$ cat config.mk
export PLATFORM = ihp-sg13g2
export DESIGN_NAME = ifid_buffer
export DESIGN_NICKNAME = d
export VERILOG_FILES = /design/src/rtl/ifid_buffer.sv
export SDC_FILE = /design/constraint.sdc
export NUM_CORES = 1
export LEC_CHECK = 0
export BUFFER_PORTS_ARGS = -buffer_cell sg13g2_buf_4
export CAP_MARGIN = 20
export CORE_ASPECT_RATIO = 1.1
export CORE_MARGIN = 20
export CORE_UTILIZATION = 40
export DETAILED_ROUTE_END_ITERATION = 8
export GPL_TIMING_DRIVEN = 0
export MAX_ROUTING_LAYER = Metal4
export PLACE_DENSITY = 0.65
export SLEW_MARGIN = 20
export SYNTH_ARGS = -nofsm -noshare
export SYNTH_HDL_FRONTEND = slang
export SYNTH_SLANG_ARGS = --single-unit
export TNS_END_PERCENT = 1
$ cat constraint.sdc
create_clock -name clk -period 1 [get_ports clk]
set_input_delay 0 -clock clk [delete_from_list [all_inputs] [get_ports clk]]
set_output_delay 0 -clock clk [all_outputs]
set_load 0.03 [all_outputs]
$ cat src/rtl/ifid_buffer.sv
// ifid_buffer: 2-entry FIFO of {PC, Instr} pairs between fetch and decode.
//
// Ports
//   clk        rising-edge clock
//   rst        asynchronous active-low reset
//   PCresult   fetch address (PC_W)
//   Instr      fetched instruction word (INSTR_W)
//   FetchValid PCresult/Instr valid this cycle
//   IDReady    decode accepts the head entry this cycle
//   Flush      synchronous discard of all buffered fetches
//   PCWrt      1 = buffer can accept (PC write enable), registered-state only
//   IDInstr    head instruction, 0 when empty
//   IDPC       head address, 0 when empty
//   IDPCPlus4  IDPC + 4 modulo 2^PC_W
//   IDValid    head entry valid
//   Count      occupied entries, 0..2
//   StallCnt   (only with IFID_STALL_COUNT_EN) saturating count of cycles
//              in which a fetch was refused because the buffer was full
//
// Optional feature macro: IFID_STALL_COUNT_EN
module ifid_buffer #(
  parameter int PC_W    = 8,
  parameter int INSTR_W = 32
) (
  input  logic               clk,
  input  logic               rst,
  input  logic [PC_W-1:0]    PCresult,
  input  logic [INSTR_W-1:0] Instr,
  input  logic               FetchValid,
  input  logic               IDReady,
  input  logic               Flush,
  output logic               PCWrt,
  output logic [INSTR_W-1:0] IDInstr,
  output logic [PC_W-1:0]    IDPC,
  output logic [PC_W-1:0]    IDPCPlus4,
  output logic               IDValid,
`ifdef IFID_STALL_COUNT_EN
  output logic [7:0]         StallCnt,
`endif
  output logic [1:0]         Count
);

  logic [1:0][PC_W-1:0]    pc_q;
  logic [1:0][INSTR_W-1:0] instr_q;
  logic                    wr_ptr_q, rd_ptr_q;
  logic [1:0]              cnt_q, cnt_d;
  logic                    push, pop;

  // Status is decoded from the registered count only, so PCWrt has no
  // combinational path from any input.
  assign PCWrt   = (cnt_q != 2'd2);
  assign IDValid = (cnt_q != 2'd0);
  assign Count   = cnt_q;

  assign push = FetchValid && PCWrt;
  assign pop  = IDValid && IDReady;

  // Empty buffer presents a NOP at address 0.
  assign IDInstr   = IDValid ? instr_q[rd_ptr_q] : '0;
  assign IDPC      = IDValid ? pc_q[rd_ptr_q]    : '0;
  assign IDPCPlus4 = IDPC + PC_W'(4);

  always_comb begin
    cnt_d = cnt_q;
    case ({push, pop})
      2'b10:   cnt_d = cnt_q + 2'd1;
      2'b01:   cnt_d = cnt_q - 2'd1;
      default: cnt_d = cnt_q;
    endcase
    if (Flush) cnt_d = 2'd0;
  end

  always_ff @(posedge clk or negedge rst) begin
    if (!rst) begin
      pc_q     <= '0;
      instr_q  <= '0;
      wr_ptr_q <= 1'b0;
      rd_ptr_q <= 1'b0;
      cnt_q    <= 2'd0;
    end else begin
      cnt_q <= cnt_d;
      if (Flush) begin
        // Flush wins over a same-cycle push/pop; storage contents are
        // don't-care once the count is zero.
        wr_ptr_q <= 1'b0;
        rd_ptr_q <= 1'b0;
      end else begin
        if (push) begin
          pc_q[wr_ptr_q]    <= PCresult;
          instr_q[wr_ptr_q] <= Instr;
          wr_ptr_q          <= ~wr_ptr_q;
        end
        if (pop) rd_ptr_q <= ~rd_ptr_q;
      end
    end
  end

`ifdef IFID_STALL_COUNT_EN
  logic [7:0] stall_q;
  assign StallCnt = stall_q;

  always_ff @(posedge clk or negedge rst) begin
    if (!rst)                                           stall_q <= 8'h00;
    else if (Flush)                                     stall_q <= 8'h00;
    else if (FetchValid && !PCWrt && stall_q != 8'hFF)  stall_q <= stall_q + 8'h01;
  end
`endif

endmodule

==> summary.txt, run 1 <==
Status - complete, but fails checks
Failing checks - fanout limit, setup timing
Initial antenna violation count - 0
Worst hold margin - 0.165 ns
Reg2reg path depth - 7
Area Overhead vs Synth - 59.2%
Clk sink count - 84
Place WS - -0.635 ns
Top-count cell post-synth - dfrbpq_1
I/O pin count - 97
Slew Limit Fails - 0
Root Driver - buf_4
Yosys top cell area share - 57.1%
Syn_nets - 388
Cells after Synth - 343
Max-cap viol count - 0
Mapped Avg Cell Area - 21.0 um^2
Number of DRC markers in iteration 0 - 71
Drt drc - 0
CTS buffer count - 17
Leakage power - 504 nW
Max incr delay on CP - 0.19 ns
Cell accounting for the most synthesized area - dfrbpq_1
Sequential element share of the synthesized area - 57.1%
Synth cell types - 23
Clock insertion delay at the later pin of the skew report - 0.34 ns
Via/cell ratio - 5.61
First-pass DRT Iterations - 4
Achievable frequency - 713 MHz
Hold Vio Cnt, Final - 0
VDD IR max - 13.8 mV
Final WS setup - -0.403 ns
Worst path slowest cell - dfrbpq_2
Crit path depth - 8
Seq cells post-synth - 84
Starting Density - 41.5%
Clock Path Buffers - 2
Skew final - 0.00318 ns
Chip height - 181 um
Pwr dens - 942 nW/um^2
Drt wl/cell - 29.7 um
DP HPWL - 12.1 mm
First-pass GRT wire length - 25.6 mm
Worst Path Required - 1.00 ns
Pins over their fanout limit - 1
Nature of the critical path startpoint - flip-flop
IO buf count - 96
Top Family by Delay on Critical Path - buffers and inverters
Wire length on Metal3 - 7.21 mm
Worst path bufs/invs - 4
Antenna cells - 0
Worst-margin pin slew - 0.258 ns
Crit share post-route - 140%
Final Setup Violations - 112
Remaining Overflow, GRT - 0
Unrepaired setup endpoints after global routing - yes
Post-route ant nets - 0
Core area - 17400 um^2
HP Class - in2async
Crit Path Max Fanout - 7
Share of cells above drive strength 1 - 37.3%
Worst Path Class, Setup - reg2out
Largest net degree at the start of global routing - 17
Clk slew on worst S/H paths - 0.04 ns
Die width - 168 um
Vias in the first global route - 3632
Critical path endpoint category - output port
Mapped Area - 7210 um^2
Top_reg_cell synth - dfrbpq_1
Area contributors post-synth - dfrbpq_1, mux2_1, a21oi_1, nand2b_1, nand2_1
Die ar. - 30400 um^2
Minimum clock period - 1.40 ns
GPL Wtd Cong - 0.693
TritonCTS clock tree - built
Worst-path cell chain - buf_8, buf_16, nand2b_1, a221oi_1, buf_2, nand3_1, xnor2_1, buf_4
H-tree Lvls - 4
Fin util - 66.1%
Row count - 36
Tot Pwr - 10.8 mW
Slew headroom - 89.7%
Tot GR Track Use - 10.4%
Total number of yosys warnings - 1
Final Routed Wirelength - 16.7 mm
Routed wl Metal4 - 131 um
Arr. time, crit path - 1.40 ns
Metal2 wire length - 9.32 mm
# Taps - 0
Nets - 592
Via Count - 3144
Most frequent cells after synthesis - dfrbpq_1, mux2_1, nand2_1
power breakdown:
group	switching, mW	internal (mW)
Combinational	1.02	1.57
Clock	0.918	1.28
Sequential	0.329	5.71
worst reg2reg max path, delay by kind of cell (launching register included):
family	cells	stage delay (ns)
buffers and inverters	3	0.29
DFF	1	0.22
muxes	1	0.16
and+or+nand+nor	3	0.30
logic make-up (layout without fill, tap and decap cells):
kind of cell	after synthesis	after routing	share of synthesized area (%)
AO/OA/AOI/OAI	45	45	5.79
AND/OR/NAND/NOR	98	98	11.5
flip-flops	84	84	57.1
XOR/XNOR	7	7	1.41
multiplexers	81	81	20.4
buffers and inverters	28	245	3.85
stage by stage:
step | instance area, um^2 | TNS (ns) | instances
6_report | 11500 | -12.47 | 560
4_1_cts | 11300 | -11.99 | 557
3_3_place_gp | 8640 | -13.03 | 439
5_1_grt | 11500 | -20.94 | 560
3_5_place_dp | 8890 | -36.76 | 474
2_1_floorplan | 7240 | -7.92 | 343
state kept, by name (all words and copies together), names as in the netlist:
signal / count
Count: 2
instr_q: 64
pc_q: 16
rd_ptr_q: 1
wr_ptr_q: 1
area by class of cell:
cell class | instances | area, um^2
Fill cell | 791 | 5890
Sequential cell | 84 | 4120
Timing Repair Buffer | 185 | 3350
Multi-Input combinational cell | 231 | 3030
Buffer | 24 | 475
Clock buffer | 20 | 414
Clock inverter | 12 | 65.3
Inverter | 4 | 21.8
path summary, 6_finish.rpt:
| check | startpoint | end | slack, ns |
|---|---|---|---|
| setup / recovery | rd_ptr_q | IDPCPlus4[7] | -0.40 |
| hold / removal | rst | instr_q[53] | 0.16 |
| setup reg to reg | Count[0] | instr_q[28] | -0.08 |
| hold reg to reg | instr_q[45] | instr_q[45] | 0.32 |
| max in group asynchronous | rst | instr_q[39] | 0.31 |
| min in group clk | Flush | Count[1] | 0.19 |
timing repair:
action | 4_1_cts | 5_1_grt
setup buffers | 8 | 3
hold buffers | 43 | 0
pin swaps | 13 | 11
gates resized for setup | 159 | 21
endpoints found under the setup margin | 121 | 124
hold endpoints to repair | 84 | 0
metal layers:
layer | share of wire (%) | GRT usage, % | up-vias
Metal5 | 0 | - | -
Metal4 | 0.79 | 0 | 0
Metal3 | 43 | 11.8 | 25
Metal2 | 56 | 18.9 | 1451
Metal1 | - | - | 1668
cell usage in the layout, fill, tap and decap left out, types with 2 or more instances in the layout:
cell type / synthesis / routed
mux2_1: 81 / 81
dfrbpq_1: 84 / 81
buf_8: 4 / 76
buf_4: 1 / 65
dlygate4sd3_1: 0 / 43
nand2_1: 44 / 42
nand2b_1: 41 / 41
a21oi_2: 0 / 38
buf_1: 14 / 24
inv_1: 4 / 16
buf_16: 0 / 12
buf_2: 5 / 9
a21oi_1: 43 / 5
xor2_1: 4 / 4
dfrbpq_2: 0 / 3
nand2_2: 1 / 3
nand3_1: 3 / 3
xnor2_1: 3 / 3
nand3b_1: 2 / 2
nor2_1: 2 / 2
No activity file was read; power rests on OpenSTA's default activity.
==> run 2: changes to the inputs <==
BUFFER_PORTS_ARGS = -buffer_cell sg13g2_buf_2   (was -buffer_cell sg13g2_buf_4)
==> run 2 against run 1 <==
  * The run still ends with fanout limit, setup timing unresolved
  * Non-clock buffer count decreased by 1
  * Hold slack got worse by 0.15 ns
  * Flip-flop and latch count unchanged
  * Clock-buffer cell count unchanged
  * Fmax increased by 0.49%
  * Sequential power about the same
  * Sequential share of layout area increased by 3.7 points
  * Register-to-register slack improved by 0.04 ns
  * Critical path type unchanged
  * Critical endpoint is now IDPCPlus4[5]
  * Largest power group unchanged
==> summary.txt, run 2 (same netlist as run 1, synthesis figures left out) <==
First-pass GRT wire length - 24.7 mm
Register area - 4120 um^2
Leakage power - 537 nW
Clock Path Buffers - 2
Metal2 wire length - 8.73 mm
Max reg flops - 64
Worst Path Class, Setup - reg2out
Achievable frequency - 716 MHz
DP HPWL - 11.8 mm
Routed wl Metal4 - 176 um
Via/cell ratio - 5.61
Remaining Overflow, GRT - 0
Hold Vio Cnt, Final - 0
Inst Count DP - 475
GPL Wtd Cong - 0.696
I/O pin count - 97
Failing checks - fanout limit, setup timing
Slew headroom - 90.4%
Commonest non-fill, non-tap cell in the layout - buf_2
Nets - 591
Arr. time, crit path - 1.40 ns
Clk slew on worst S/H paths - 0.04 ns
Pwr dens - 994 nW/um^2
TritonCTS clock tree - built
Row count - 36
Setup tns final - -11.15 ns
Final WS setup - -0.396 ns
Unrepaired setup endpoints after global routing - yes
Largest net degree at the start of global routing - 17
First-pass DRT Iterations - 4
VDD IR max - 10.4 mV
Core area - 17400 um^2
Die ar. - 30400 um^2
Worst Path Required - 1.00 ns
Tot GR Track Use - 10.0%
Antenna cells - 0
Fillers - 873
H-tree Lvls - 4
Initial antenna violation count - 0
Slew Limit Fails - 0
Vias in the first global route - 3559
Skew final - 0.00296 ns
Area of placed instances - 8380 um^2
Critical path endpoint category - output port
Crit Path Max Fanout - 7
Share of cells above drive strength 1 - 32.6%
Post-route ant nets - 0
Pins over their fanout limit - 1
Status - complete, but fails checks
CTS buffer count - 17
Clock insertion delay at the later pin of the skew report - 0.34 ns
Chip height - 181 um
Switching power - 2.14 mW
Internal - 8.20 mW
Logic gate share of total power - 20.6%
Drt drc - 0
Switching part of the total - 20.7%
Flop pwr share - 58.2%
Multi-input logic area - 2910 um^2
Design area - 10400 um^2
Max-cap viol count - 0
Die width - 168 um
Reg with most FFs - instr_q
Commonest non-fill, non-tap cells in the layout - buf_2, mux2_1, dfrbpq_1, buf_8, dlygate4sd3_1
HP Class - in2async
Nature of the critical path startpoint - flip-flop
Fin util - 59.9%
# Taps - 0
Number of DRC markers in iteration 0 - 113
Crit share post-route - 140%
Area Overhead vs Synth - 44.3%
Via Count - 3135
Clock share of power - 21.2%
IO buf count - 96
Root Driver - buf_4
Final Routed Wirelength - 16.1 mm
Starting Density - 41.5%
Clk sink count - 84
Wire length on Metal3 - 7.24 mm
Minimum clock period - 1.40 ns
Final non-filler cell total - 559
Worst-margin pin slew - 0.240 ns
Final Setup Violations - 112
Drt wl/cell - 28.9 um
## run 2: cell types whose count changed in the layout (fill, tap and decap cells not counted), sizes merged
cell / previous run / this run
buf: 186 / 184
dlygate4sd2: 0 / 1
## run 2: worst max-delay path: stages, from the launching register on
cell	delay [ns]
dfrbpq_2	0.20
buf_8	0.08
buf_16	0.07
nand2b_1	0.09
a221oi_1	0.15
buf_2	0.13
buf_1	0.08
xor2_1	0.11
buf_2	0.14
## run 2: repair_timing
item | CTS | global route
hold buffers | 44 | 0
setup endpoints to repair | 120 | 119
hold endpoints to repair | 84 | 0
pin swaps | 5 | 3
gates resized for setup | 97 | 23
setup buffers | 7 | 1
## run 2: metrics by stage
step | hold WS, ns | total power, mW | worst slack [ns]
finish | 0.0185 | 10.3 | -0.396
global route | 0.0376 | 10.7 | -0.547
CTS | 0.0454 | 10.3 | -0.408
detailed placement | 0.172 | 7.77 | -0.618
global placement | 0.173 | 7.67 | -0.315
floorplan | 0.0527 | 7.14 | -0.143
## run 2: final cells by class
class | count | share of cell area (%)
sequential | 84 | 39.6
clock buffer | 20 | 3.97
timing repair buffer | 184 | 24.1
buffer | 24 | 3.54
multi-input combinational | 231 | 28.0
inverter | 4 | 0.209
clock inverter | 12 | 0.628
## run 2: final timing paths
| path | startpoint | to | slack [ns] | cells after the start |
|---|---|---|---|---|
| max reg2reg | Count[0] | instr_q[26] | -0.04 | 7 |
| max | rd_ptr_q | IDPCPlus4[5] | -0.40 | 8 |
| min in group clk | Flush | Count[1] | 0.20 | 3 |
| min reg2reg | instr_q[10] | instr_q[10] | 0.32 | 1 |
| max in group asynchronous | rst | instr_q[30] | 0.44 | 4 |
| min | rst | instr_q[58] | 0.02 | 2 |
## run 2: power by group through the flow
stage / Combinational [mW] / Sequential, mW / Clock (mW)
after floorplan: 1.18 / 5.96 / 0
after global placement: 1.63 / 6.04 / 0
after detailed placement: 1.72 / 6.05 / 0
after CTS: 2.10 / 6.02 / 2.23
after global routing: 2.29 / 6.09 / 2.36
final: 2.13 / 6.02 / 2.19
## run 2: layer usage
layer   part of all wire [%]  track usage (%)
Metal2                    54             18.0
Metal3                    45             11.6
Metal4                   1.1                0
Metal5                     0                -
